### config.mk
export PLATFORM = ihp-sg13g2
export DESIGN_NAME = tt_um_emern_vga_timing_p
export DESIGN_NICKNAME = d
export VERILOG_FILES = /design/src/rtl/tt_um_emern_vga_timing_p.sv
export SDC_FILE = /design/constraint.sdc
export NUM_CORES = 1
export LEC_CHECK = 0
export BUFFER_PORTS_ARGS = -buffer_cell sg13g2_buf_1
export CAP_MARGIN = 25
export CORE_MARGIN = 20
export CORE_UTILIZATION = 55
export CTS_CLUSTER_DIAMETER = 150
export CTS_CLUSTER_SIZE = 4
export DETAILED_ROUTE_END_ITERATION = 16
export PLACE_DENSITY = 0.81
export SETUP_SLACK_MARGIN = 0.2
export SYNTH_ARGS = -nofsm -noshare
export SYNTH_HDL_FRONTEND = slang
export SYNTH_SLANG_ARGS = --single-unit
### constraint.sdc
create_clock -name clk -period 1.5 [get_ports clk]
set_input_delay 0.3 -clock clk [delete_from_list [all_inputs] [get_ports clk]]
set_output_delay 0.3 -clock clk [all_outputs]
set_load 0.05 [all_outputs]
### src/rtl/tt_um_emern_vga_timing_p.sv
// VGA-style raster timing generator: pixel/line counters, sync and active decode with a
// tick-enabled delay line that matches pixel-path latency, plus frame and vblank pulses.
module tt_um_emern_vga_timing_p #(
  parameter int unsigned H_ACTIVE   = 640,
  parameter int unsigned H_FP       = 16,
  parameter int unsigned H_SYNC     = 96,
  parameter int unsigned H_BP       = 48,
  parameter int unsigned V_ACTIVE   = 480,
  parameter int unsigned V_FP       = 10,
  parameter int unsigned V_SYNC     = 2,
  parameter int unsigned V_BP       = 33,
  parameter logic        HS_POL     = 1'b0,
  parameter logic        VS_POL     = 1'b0,
  parameter int unsigned PIPE_DEPTH = 2,
  parameter int unsigned CNT_W      = 10,
  parameter int unsigned FRAME_W    = 8
) (
  input  logic               clk,
  input  logic               rst,
  input  logic               en,
  output logic [CNT_W-1:0]   col_counter,
  output logic [CNT_W-1:0]   row_counter,
  output logic               h_sync,
  output logic               v_sync,
  output logic               active_video,
  output logic               screen_inactive,
  output logic               frame_start,
  output logic               vblank_irq,
  output logic [FRAME_W-1:0] frame_count
);

  localparam int unsigned H_TOTAL = H_ACTIVE + H_FP + H_SYNC + H_BP;
  localparam int unsigned V_TOTAL = V_ACTIVE + V_FP + V_SYNC + V_BP;

  if (longint'(H_TOTAL) > (longint'(1) << CNT_W)) begin : g_bad_h_total
    $error("H_TOTAL does not fit in CNT_W bits");
  end
  if (longint'(V_TOTAL) > (longint'(1) << CNT_W)) begin : g_bad_v_total
    $error("V_TOTAL does not fit in CNT_W bits");
  end
  if (PIPE_DEPTH > 7) begin : g_bad_pipe_depth
    $error("PIPE_DEPTH must be in 0..7");
  end

  localparam logic [CNT_W-1:0] HLast   = CNT_W'(H_TOTAL - 1);
  localparam logic [CNT_W-1:0] VLast   = CNT_W'(V_TOTAL - 1);
  localparam logic [CNT_W-1:0] HActive = CNT_W'(H_ACTIVE);
  localparam logic [CNT_W-1:0] VActive = CNT_W'(V_ACTIVE);
  localparam logic [CNT_W-1:0] HsStart = CNT_W'(H_ACTIVE + H_FP);
  localparam logic [CNT_W-1:0] HsEnd   = CNT_W'(H_ACTIVE + H_FP + H_SYNC - 1);
  localparam logic [CNT_W-1:0] VsStart = CNT_W'(V_ACTIVE + V_FP);
  localparam logic [CNT_W-1:0] VsEnd   = CNT_W'(V_ACTIVE + V_FP + V_SYNC - 1);

  logic [CNT_W-1:0]   col_q, col_d, row_q, row_d;
  logic [FRAME_W-1:0] frame_q, frame_d;
  logic               frame_start_q, frame_start_d;
  logic               vblank_q, vblank_d;

  always_comb begin
    col_d         = col_q;
    row_d         = row_q;
    frame_d       = frame_q;
    frame_start_d = 1'b0;
    vblank_d      = 1'b0;
    if (en) begin
      if (col_q == HLast) begin
        col_d = '0;
        if (row_q == VLast) begin
          row_d         = '0;
          frame_d       = frame_q + 1'b1;
          frame_start_d = 1'b1;
        end else begin
          row_d = row_q + 1'b1;
        end
        vblank_d = (row_d == VActive);
      end else begin
        col_d = col_q + 1'b1;
      end
    end
  end

  always_ff @(posedge clk) begin
    if (rst) begin
      col_q         <= '0;
      row_q         <= '0;
      frame_q       <= '0;
      frame_start_q <= 1'b0;
      vblank_q      <= 1'b0;
    end else begin
      col_q         <= col_d;
      row_q         <= row_d;
      frame_q       <= frame_d;
      frame_start_q <= frame_start_d;
      vblank_q      <= vblank_d;
    end
  end

  // Undelayed decode, already at output polarity.
  logic hs_now, vs_now, act_now;

  always_comb begin
    hs_now  = ((col_q >= HsStart) && (col_q <= HsEnd)) ? HS_POL : ~HS_POL;
    vs_now  = ((row_q >= VsStart) && (row_q <= VsEnd)) ? VS_POL : ~VS_POL;
    act_now = (col_q < HActive) && (row_q < VActive);
  end

  if (PIPE_DEPTH == 0) begin : g_no_pipe
    assign h_sync       = hs_now;
    assign v_sync       = vs_now;
    assign active_video = act_now;
  end else begin : g_pipe
    logic [PIPE_DEPTH-1:0] hs_q, hs_d, vs_q, vs_d, act_q, act_d;

    always_comb begin
      hs_d  = hs_q;
      vs_d  = vs_q;
      act_d = act_q;
      if (en) begin
        hs_d[0]  = hs_now;
        vs_d[0]  = vs_now;
        act_d[0] = act_now;
        for (int unsigned i = 1; i < PIPE_DEPTH; i++) begin
          hs_d[i]  = hs_q[i-1];
          vs_d[i]  = vs_q[i-1];
          act_d[i] = act_q[i-1];
        end
      end
    end

    always_ff @(posedge clk) begin
      if (rst) begin
        hs_q  <= {PIPE_DEPTH{~HS_POL}};
        vs_q  <= {PIPE_DEPTH{~VS_POL}};
        act_q <= '0;
      end else begin
        hs_q  <= hs_d;
        vs_q  <= vs_d;
        act_q <= act_d;
      end
    end

    assign h_sync       = hs_q[PIPE_DEPTH-1];
    assign v_sync       = vs_q[PIPE_DEPTH-1];
    assign active_video = act_q[PIPE_DEPTH-1];
  end

  assign col_counter     = col_q;
  assign row_counter     = row_q;
  assign screen_inactive = (row_q >= VActive);
  assign frame_start     = frame_start_q;
  assign vblank_irq      = vblank_q;
  assign frame_count     = frame_q;

endmodule

Word-level counts from Yosys, hierarchy flattened
Cells that the tools add are included.
{"block": "op_classes", "n_lt_le_gt_ge": 7, "reduce_logical": 6, "n_mux": 7, "n_addsub": 3, "eq_ne": 3, "bitwise_logic": 2}
{"cell": "10-bit 2-to-1 mux", "n": 4}
{"cell": "10-bit by 1-bit adder with 10-bit output (second input constant)", "n": 2}
{"cell": "10-bit == test (second input constant)", "n": 2}
{"cell": "10-bit by 9-bit greater-or-equal comparator with 1-bit output (second input constant)", "n": 2}
{"cell": "10-bit by 9-bit == test with 1-bit output (second input constant)", "n": 1}
{"cell": "10-bit greater-or-equal comparator (second input constant)", "n": 1}
{"cell": "10-bit <= comparator (second input constant)", "n": 1}
{"cell": "10-bit by 9-bit <= comparator with 1-bit output (second input constant)", "n": 1}
{"cell": "10-bit less-than comparator (second input constant)", "n": 1}
{"cell": "10-bit by 9-bit less-than comparator with 1-bit output (second input constant)", "n": 1}
{"cell": "8-bit by 1-bit adder with 8-bit output (second input constant)", "n": 1}
{"cell": "1-bit logical AND", "n": 3}
{"cell": "1-bit 2-to-1 mux", "n": 3}
{"cell": "3-bit AND reduction", "n": 1}
{"cell": "3-bit OR reduction", "n": 1}
{"cell": "1-bit inverter", "n": 2}
{"cell": "2-bit AND reduction", "n": 1}
{"block": "totals", "output_inout_bits": 34, "regBits": 36, "word_cells": 36, "inputBits": 3}

Longest topological paths before layout
Gate-level depths: netlist of the first run.
{"block": "logic_depth", "depth_word": 5, "depth_mapped": 7}

Least setup slack after synthesis of the first run
Ideal clock, no wire load.
{"block": "synth_timing", "path_type": "flip-flop to flip-flop", "startpoint": "reg row_q[0], in the netlist row_counter[0]", "endpoint": "reg frame_q[7], in the netlist frame_count[7]", "stages_incl_launch_ff": 6, "period_less_slack_ns": 1.243, "path_buffers": 0, "setup_ns": 0.118, "arrival_time_ns": 1.125, "slack_ns": 0.257, "required_time_ns": 1.382, "path_cell_list": "dfrbpq_1 > or2_1 > nor4_2 > and4_1 > nand3_1 > mux2_1"}
{"block": "synth_via", "elab_chain_cells": 2}
{"element": "start: declaration", "line_no": "54", "text": "logic [CNT_W-1:0] col_q, col_d, row_q, row_d;"}
{"element": "start signal: assignment", "line_no": "91", "text": "row_q <= row_d;"}
{"element": "10-bit == test", "line_no": "68", "text": "if (row_q == VLast) begin"}
{"element": "3-bit AND reduction (no line)"}
{"element": "end signal: assignment", "line_no": "92", "text": "frame_q <= frame_d;"}
{"element": "end: declaration", "line_no": "55", "text": "logic [FRAME_W-1:0] frame_q, frame_d;"}
Every way passes these cells.
A chain may end at the register's enable or synchronous reset.

Worst setup path in the final report of the first run
{"block": "layout_timing", "startpoint": "reg row_q[7], in the netlist row_counter[7]", "endpoint": "out screen_inactive"}
{"block": "layout_via", "elab_chain_cells": 1}
{"element": "10-bit by 9-bit greater-or-equal comparator with 1-bit output", "line_no": "149", "text": "assign screen_inactive = (row_q >= VActive);"}
{"element": "end: declaration", "line_no": "26", "text": "output logic screen_inactive,"}
Every way passes these cells.

==> results_dict.tcl, run 1 <==
set metrics [dict create \
    syn_area_per_cell_sq_um 17.04 \
    syn_inst 197 \
    grt.total_usage_pct 6.134 \
    timing.final.hold_violations 0 \
    gp_congestion 0.4986 \
    drc 0 \
    die_h_um 118.1 \
    grt_max_degree 9 \
    routed_via_density 5.304 \
    clockBufferDepth 2 \
    ant_nets 0 \
    vdd_drop_max_v 0.004223 \
    synth.area.top_cells "dfrbpq_1 53%, nor2_1 5.2%, xor2_1 5.2%" \
    start_util_pct 60.10 \
    antenna_found_initial 0 \
    clkPwrFrac_pct 25.0 \
    ys_seq_area_share_pct 52.54 \
    power_frac_comb_pct 2.9 \
    r2r_start "col_counter[1]$_SDFFE_PP0P_" \
    post-route-util_pct 73.42 \
    synth_flop_cell "dfrbpq_1" \
    cts_tree "built" \
    dp_hpwl_um 4531 \
    seq_power_share_pct 72.1 \
    vias 1533 \
    status "completed" \
    fmax_mhz 828.5 \
    drive_gt1_share_pct 7.266 \
    portBuffers 36 \
    min_path_type "reg2reg" \
    cts_root_buf "buf_4" \
    fin_crit_ns 1.207 \
    rows 19 \
    fin_nets 290 \
    synthTopCellsByCount "36 x dfrbpq_1, 24 x nor2_1, 16 x nand2_1" \
    intPower_w 0.001532 \
    synth_cell_types 26 \
    ys_ff_latch 36 \
    sw_frac_of_total_pct 14.80 \
    tightest_slew_ns 0.2375 \
    critPathKind "reg2out" \
    synth_top_area_cell "dfrbpq_1" \
    final_max_slew_viol_count 0 \
    endpoint_kind "output pin" \
    period_share_pct 80.46 \
    ys_warn_count 1 \
    required_ns 1.20 \
    die_w_um 118.1 \
    cts.htree.levels 3 \
    synth_most_common_cell "dfrbpq_1" \
    cts-buffers-inserted 9 \
    first_pass_iters 4 \
    setup_viol 0 \
    antenna_cells 0 \
    cp.arrival_ns 0.91 \
    r2r_setup_slack_ns 0.29 \
    maxCapViolations 0 \
    clkTransAtPathRegs_ns 0.04 \
    drv_fanout 0 \
    cts.sinks 36 \
    hold_start "g_pipe.act_q[0]$_SDFFE_PP0P_" \
    critPathMaxFanout 4 \
    synth_top_area_share_pct 52.54 \
    drt_iter0_drc 39 \
    start_kind "register" \
    clock_skew_ns 0.004231 \
    die-area_sq_mm 0.01395 \
    first_global_vias 1553 \
    area_growth_syn_to_layout_pct 22.16 \
    tap_cells 0 \
    min_path_cells 2 \
    rsz0062_at_grt "no" \
    grt_pass1_wl_um 9496 \
    r2r_cells 6 \
    worstReg2RegEnd "frame_count[7]$_SDFFE_PP0P_" \
    p_per_area_mw_per_mm2 438.4 \
    final.setup.tns_ns 0 \
    core_area_sq_mm 0.005585 \
    ios 37 \
    drt_wl_total_um 5907 \
    hold_end "g_pipe.act_q[0]$_SDFFE_PP0P_" \
    switching_power_w 0.0002661 \
    grt-ovfl-total 0 \
    syn_area_sq_mm 0.003357 \
    clock_latency_ns 0.22 \
    relSlewSlack_pct 90.53 \
    wl_per_cell_um 20.44 \
    p_leak_nw 105.4 \
]
kinds of logic after synthesis:
group	after synthesis	share of synthesized area, %
and+or+nand+nor	102	27.89
muxes	6	3.243
DFF	36	52.54
AOI/OAI and AO/OA	22	5.946
other	1	0.2162
buffers and inverters	13	2.811
xor gates and xnor gates	17	7.351
routing by layer:
layer | wire [um] | global-route usage (%) | up-vias
Metal5 | 0 | 0 | -
Metal4 | 46 | 0 | 0
Metal3 | 2449 | 8.798 | 8
Metal2 | 3411 | 16.79 | 677
Metal1 | - | - | 848
sequential cells by signal, summed over array words and instances (netlist names):
name          flops
frame_count       8
g_pipe.vs_q       2
row_counter      10
g_pipe.hs_q       2
vblank_irq        1
g_pipe.act_q      2
col_counter      10
frame_start       1
timing repair:
| item | in CTS | in global routing |
|---|---|---|
| resized for setup | 1 | 9 |
| setup buffers | 1 | 3 |
| hold buffers | 0 | 0 |
| endpoints found under the setup margin | 1 | 14 |
| pin swaps | 0 | 2 |
worst max-delay path, stage by stage (launching register included):
cell and delay (ns):
dfrbpq_2 0.21, and2_1 0.12, nand3_1 0.14, nand2_1 0.08, buf_4 0.14
power groups by stage:
stage,Sequential [W],Combinational [W],Clock [W]
floorplan,0.00132,0.0000282,0
global placement,0.00131,0.0000503,0
detailed placement,0.00131,0.0000509,0
CTS,0.00130,0.0000510,0.000459
global route,0.00130,0.0000586,0.000492
finish,0.00130,0.0000522,0.000449
cells in the final DEF, fill, tap and decap left out, drive strengths merged:
cell / n
buf: 62
tiehi: 36
dfrbpq: 36
nor2: 24
nand2: 16
a21oi: 13
xor2: 12
nand4: 11
nand3: 10
nand2b: 9
o21ai: 9
inv: 8
nor3: 8
or2: 6
mux2: 6
xnor2: 5
or3: 4
and4: 3
nor2b: 3
and2: 3
and3: 2
nor4: 2
nand3b: 1
metrics by stage:
step	hold slack (ns)	total power, W	cells	worst slack, ns	area (sq um)
floorplan	0.2791	0.001348	232	0.2566	3611
global placement	0.2876	0.001361	272	0.1426	3894
detailed placement	0.2949	0.001362	272	0.1098	3894
CTS	0.3056	0.001806	286	0.2187	4055
global route	0.3158	0.001847	289	0.2017	4101
finish	0.3020	0.001798	289	0.2930	4101
area by class of cell:
| class | count | area (sq um) |
|---|---|---|
| clock buffers | 9 | 130.6 |
| clock inverters | 4 | 21.77 |
| fillers | 282 | 1484 |
| inverters | 4 | 21.77 |
| multi-input cells | 147 | 1497 |
| flip-flops and latches | 36 | 1769 |
| tie cells | 36 | 261.3 |
| repair buffers | 53 | 399.2 |
worst max path at each step:
stage                                      from                     endpoint  cells past startpoint
floorplan           row_counter[0]$_SDFFE_PP0P_  frame_count[7]$_SDFFE_PP0P_                      5
global placement                             en  frame_count[7]$_SDFFE_PP0P_                      7
detailed placement                           en  frame_count[7]$_SDFFE_PP0P_                      7
CTS                 col_counter[5]$_SDFFE_PP0P_  row_counter[3]$_SDFFE_PP0P_                      6
global route        col_counter[1]$_SDFFE_PP0P_  frame_count[7]$_SDFFE_PP0P_                      6
finish              row_counter[7]$_SDFFE_PP0P_              screen_inactive                      4
Power figures use the tool's default switching activity.
==> inputs of run 2 (changes only) <==
--- a/config.mk
+++ b/config.mk
@@ -5,6 +5,7 @@
 export SDC_FILE = /design/constraint.sdc
 export NUM_CORES = 1
 export LEC_CHECK = 0
+export ABC_AREA = 1
 export BUFFER_PORTS_ARGS = -buffer_cell sg13g2_buf_1
 export CAP_MARGIN = 25
 export CORE_MARGIN = 20
==> constraint.sdc (replaced) <==
create_clock -name clk -period 1.25 [get_ports clk]
set_input_delay 0.25 -clock clk [delete_from_list [all_inputs] [get_ports clk]]
set_output_delay 0.25 -clock clk [all_outputs]
set_load 0.05 [all_outputs]
==> results_dict.tcl, run 2 <==
set metrics [dict create \
    synth_flop_cell "dfrbpq_1" \
    period_share_pct 92.31 \
    p_leak_nw 85.14 \
    die-area_sq_mm 0.01388 \
    metal4_usage_pct 0 \
    synth_top_area_share_pct 52.94 \
    ios 37 \
    drt_iter0_drc 122 \
    metal3_usage_pct 9.551 \
    metal2_usage_pct 20.24 \
    grt.total_usage_pct 7.097 \
    rsz0062_at_grt "yes" \
    drt_wl_total_um 7476 \
    wl_per_cell_um 20.37 \
    cts.htree.levels 3 \
    portBuffers 36 \
    min_path_type "reg2reg" \
    setup_viol 0 \
    drv_fanout 0 \
    routed_via_density 5.215 \
    final_common_cell "buf_1" \
    fin_ws_ns 0.09616 \
    dp_cells 310 \
    critPathKind "reg2reg" \
    cts.sinks 36 \
    die_w_um 117.8 \
    cts_hold_buffers 0 \
    start_util_pct 60.02 \
    r2r_cells 8 \
    clkTransAtPathRegs_ns 0.04 \
    hold_start "g_pipe.hs_q[1]$_SDFFE_PP1P_" \
    cts_tree "built" \
    synthTopCellsByCount "45 x nand2_1, 36 x dfrbpq_1, 32 x nor2_1" \
    clock_skew_ns 0.005593 \
    drc 0 \
    gp_congestion 0.4932 \
    r2r_setup_slack_ns 0.1 \
    dp_hpwl_um 4787 \
    min_path_cells 2 \
    start_kind "register" \
    p_per_area_mw_per_mm2 475.1 \
    fin_crit_ns 1.154 \
    synth.area.top_cells "dfrbpq_1 53%, nand2_1 9.8%, nor2_1 7.0%" \
    cts-buffers-inserted 9 \
    layout_common_cells "79 x buf_1, 36 x tiehi, 26 x nand2_1" \
    synth_cell_types 23 \
    status "completed" \
    grt-ovfl-total 0 \
    worstReg2RegEnd "vblank_irq$_SDFF_PP0_" \
    final_max_slew_viol_count 0 \
    fmax_mhz 866.7 \
    syn_inst 231 \
    final_cells 367 \
    ant_nets 0 \
    fillers 206 \
    synth_top_area_cell "dfrbpq_1" \
    gr-max-usage-layer "Metal2" \
    synth_most_common_cell "nand2_1" \
    fin_nets 365 \
    dp_slack_ns 0.002668 \
    first_pass_iters 4 \
    cts_root_buf "buf_4" \
    ys_ff_latch 36 \
    ys_warn_count 1 \
    endpoint_kind "register" \
    maxCapViolations 0 \
    syn_area_sq_mm 0.003331 \
    vdd_drop_max_v 0.003772 \
    r2r_start "col_counter[8]$_SDFFE_PP0P_" \
    relSlewSlack_pct 90.86 \
    core_area_sq_mm 0.005550 \
    ys_seq_area_share_pct 52.94 \
    tightest_slew_ns 0.2291 \
    critPathMaxFanout 6 \
    clock_latency_ns 0.22 \
    area_growth_syn_to_layout_pct 40.74 \
    required_ns 1.35 \
    grt_pass1_wl_um 11010 \
    antenna_cells 0 \
    drive_gt1_share_pct 24.80 \
    hold_end "g_pipe.hs_q[1]$_SDFFE_PP1P_" \
    vias 1914 \
    syn_area_per_cell_sq_um 14.42 \
    rows 19 \
    tap_cells 0 \
    first_global_vias 1774 \
    timing.final.hold_violations 0 \
    final.setup.tns_ns 0 \
    die_h_um 117.8 \
    antenna_found_initial 0 \
    grt_max_degree 9 \
    clockBufferDepth 2 \
    cp.arrival_ns 1.25 \
]
[run 2: critical path, stage by stage, from the launching register on]
cell	delay, ns
dfrbpq_2	0.21
nand2_2	0.06
nor4_2	0.16
nand2_2	0.14
nor2_2	0.14
inv_4	0.07
nor2_2	0.07
nand2_1	0.09
nor2_2	0.07
[run 2: report_power, final]
part | switching, W | total [W] | internal (W)
clock | 0.000286 | 0.000586 | 0.000300
sequential | 0.00000578 | 0.00157 | 0.00156
combinational | 0.0000589 | 0.0000734 | 0.0000145
total | 0.000350 | 0.00223 | 0.00188
[run 2: per-stage QoR]
stage / total power, W / cell area [sq um] / hold WS (ns) / utilization, %
finish: 0.002227 / 4688 / 0.2896 / 84.47
global route: 0.002300 / 4688 / 0.3165 / 84.47
CTS: 0.002235 / 4382 / 0.2950 / 78.95
detailed placement: 0.001657 / 3935 / 0.2843 / 70.91
global placement: 0.001656 / 3935 / 0.2828 / 70.91
floorplan: 0.001638 / 3616 / 0.2718 / -
[run 2: final cells by class]
cell class / count / area [sq um] / area share, %
Timing Repair Buffer: 88 / 733.0 / 15.63
Multi-Input combinational cell: 164 / 1566 / 33.40
Inverter: 27 / 165.1 / 3.522
Sequential cell: 36 / 1789 / 38.16
Tie cell: 36 / 261.3 / 5.573
Clock inverter: 4 / 21.77 / 0.4644
Clock buffer: 12 / 152.4 / 3.251
[run 2: how the worst max path moves through the flow]
stage	from	end	slack (ns)	depth (start not counted)
after floorplan	col_counter[0]$_SDFFE_PP0P_	frame_count[2]$_SDFFE_PP0P_	0.03	8
after global placement	en	col_counter[9]$_SDFFE_PP0P_	0.05	8
after detailed placement	en	col_counter[9]$_SDFFE_PP0P_	0.003	8
after CTS	row_counter[5]$_SDFFE_PP0P_	screen_inactive	0.19	5
after global routing	row_counter[1]$_SDFFE_PP0P_	vblank_irq$_SDFF_PP0_	0.03	10
final	col_counter[8]$_SDFFE_PP0P_	vblank_irq$_SDFF_PP0_	0.1	8
[run 2: what timing repair did]
action                     4_1_cts  5_1_grt
pin swaps                        5       17
resized for setup               22       40
setup buffers                   24       17
setup endpoints to repair       22       27
hold endpoints to repair         0        0
[run 2: layer usage]
layer	vias up	routed length, um
Metal4	0	391
Metal5	-	0
Metal3	76	2836
Metal1	1014	-
Metal2	824	4249
[run 2: logic make-up (layout without fill, tap and decap cells)]
logic type | Yosys count | in the layout | synth area share, %
buf+inv | 30 | 131 | 5.229
other cells | 1 | 36 | 0.2179
flops | 36 | 36 | 52.94
simple gates | 127 | 127 | 31.37
xor+xnor | 1 | 1 | 0.4357
compound gates | 36 | 36 | 9.804
==> inputs of run 3 (changes only) <==
--- a/config.mk
+++ b/config.mk
@@ -5,10 +5,8 @@
 export SDC_FILE = /design/constraint.sdc
 export NUM_CORES = 1
 export LEC_CHECK = 0
-export ABC_AREA = 1
 export BUFFER_PORTS_ARGS = -buffer_cell sg13g2_buf_1
 export CAP_MARGIN = 25
-export CORE_MARGIN = 20
 export CORE_UTILIZATION = 55
 export CTS_CLUSTER_DIAMETER = 150
 export CTS_CLUSTER_SIZE = 4
==> results_dict.tcl, run 3 (synthesized netlist as in run 1, its figures left out) <==
set metrics [dict create \
    cts_tree "built" \
    clockBufferDepth 2 \
    final.setup.tns_ns 0 \
    endpoint_kind "register" \
    grt_pass1_wl_um 10070 \
    tightest_slew_ns 0.2367 \
    clock_latency_ns 0.23 \
    gp_congestion 0.4676 \
    p_leak_nw 111.6 \
    portBuffers 36 \
    drt_iter0_drc 99 \
    multi_input_area_sq_mm 0.001546 \
    drv_fanout 0 \
    die-area_sq_mm 0.01280 \
    cts_hold_buffers 0 \
    fillers 248 \
    start_util_pct 57.10 \
    vias 1702 \
    fmax_mhz 867.1 \
    holdWs_ns 0.2191 \
    antenna_cells 0 \
    cts.sinks 36 \
    ant_nets 0 \
    r2r_setup_slack_ns 0.1 \
    vdd_drop_max_v 0.004401 \
    first_global_vias 1604 \
    layout_common_cells "72 x buf_1, 36 x tiehi, 22 x nor2_1, 22 x dfrbpq_2, 14 x dfrbpq_1" \
    area_growth_syn_to_layout_pct 35.24 \
    first_pass_iters 4 \
    final_max_slew_viol_count 0 \
    core_area_sq_mm 0.005879 \
    status "completed" \
    clkTransAtPathRegs_ns 0.05 \
    period_share_pct 92.27 \
    tap_cells 0 \
    required_ns 1.35 \
    setup_viol 0 \
    fin_nets 325 \
    die_h_um 113.1 \
    post-route-util_pct 77.22 \
    drc 0 \
    relSlewSlack_pct 90.56 \
    ios 37 \
    critPathKind "reg2reg" \
    die_w_um 113.1 \
    timing.final.hold_violations 0 \
    final-seq-area_sq_mm 0.001804 \
    start_kind "register" \
    min_path_type "in2reg" \
    rows 20 \
    grt_max_degree 9 \
    drive_gt1_share_pct 19.63 \
    grt.total_usage_pct 7.103 \
    p_per_area_mw_per_mm2 485.3 \
    final_common_cell "buf_1" \
    cp.arrival_ns 1.26 \
    antenna_found_initial 0 \
    cts_root_buf "buf_4" \
    drt_wl_total_um 6687 \
    clock_skew_ns 0.009475 \
    cts-buffers-inserted 9 \
    wl_per_cell_um 20.51 \
    rsz0062_at_grt "yes" \
    cts.htree.levels 3 \
    fin_crit_ns 1.153 \
    dp_hpwl_um 4462 \
    critPathMaxFanout 5 \
    maxCapViolations 0 \
    routed_via_density 5.221 \
    grt-ovfl-total 0 \
]
## run 3: cell count changes in the layout (fill, tap and decap cells not counted), moves of 9 or more
cell,change
inv_1,-17
nor3_1,-9
nor2_2,-15
nand2_2,-16
o21ai_1,-13
nand2_1,-14
nand4_1,+9
xor2_1,+12
## run 3: report_power, final
| part | internal, W | switching [W] | total, W |
|---|---|---|---|
| registers | 0.00155 | 0.00000414 | 0.00156 |
| logic | 0.0000201 | 0.0000527 | 0.0000728 |
| clock network | 0.000291 | 0.000283 | 0.000575 |
| total | 0.00186 | 0.000340 | 0.00220 |
## run 3: stage by stage
step | total power, W | cells | cell area, sq um | setup WS (ns)
global route | 0.002269 | 326 | 4540 | 0.02153
detailed placement | 0.001640 | 277 | 3990 | -0.003613
CTS | 0.002210 | 311 | 4318 | 0.1370
finish | 0.002203 | 326 | 4540 | 0.09668
global placement | 0.001639 | 277 | 3990 | 0.01986
floorplan | 0.001623 | 232 | 3676 | 0.09193
## run 3: area by class of cell
cell class,count,area share [%]
Sequential cell,36,39.73
Multi-Input combinational cell,147,34.05
Timing Repair Buffer,88,16.31
Tie cell,36,5.755
Clock buffer,11,3.197
Clock inverter,4,0.4796
Inverter,4,0.4796
## run 3: final timing paths
kind / endpoint / from / cells past startpoint
worst max-delay path: row_counter[3]$_SDFFE_PP0P_ / col_counter[6]$_SDFFE_PP0P_ / 8
worst min-delay path: row_counter[3]$_SDFFE_PP0P_ / rst / 2
worst max register to register: row_counter[3]$_SDFFE_PP0P_ / col_counter[6]$_SDFFE_PP0P_ / 8
worst min register to register: g_pipe.act_q[1]$_SDFFE_PP0P_ / g_pipe.act_q[1]$_SDFFE_PP0P_ / 2
## run 3: timing repair
item	CTS	global route
pin swaps	14	13
resized for setup	9	23
setup buffers	19	15
endpoints found under the setup margin	22	32
## run 3: worst max-delay path, cell delays in order (launching register included)
cell and delay (ns):
dfrbpq_2 0.19, or2_1 0.13, nor3_2 0.13, buf_2 0.13, buf_1 0.07, buf_1 0.07, and2_2 0.13, nand4_1 0.10
a21oi_1 0.09
## run 3: layer usage
layer   wire length [um]  vias up  global-route usage (%)
Metal5                12        -                       0
Metal4               306        2                  0.1514
Metal3              2545       60                   9.946
Metal2              3821      719                   19.53
Metal1                 -      921                       -
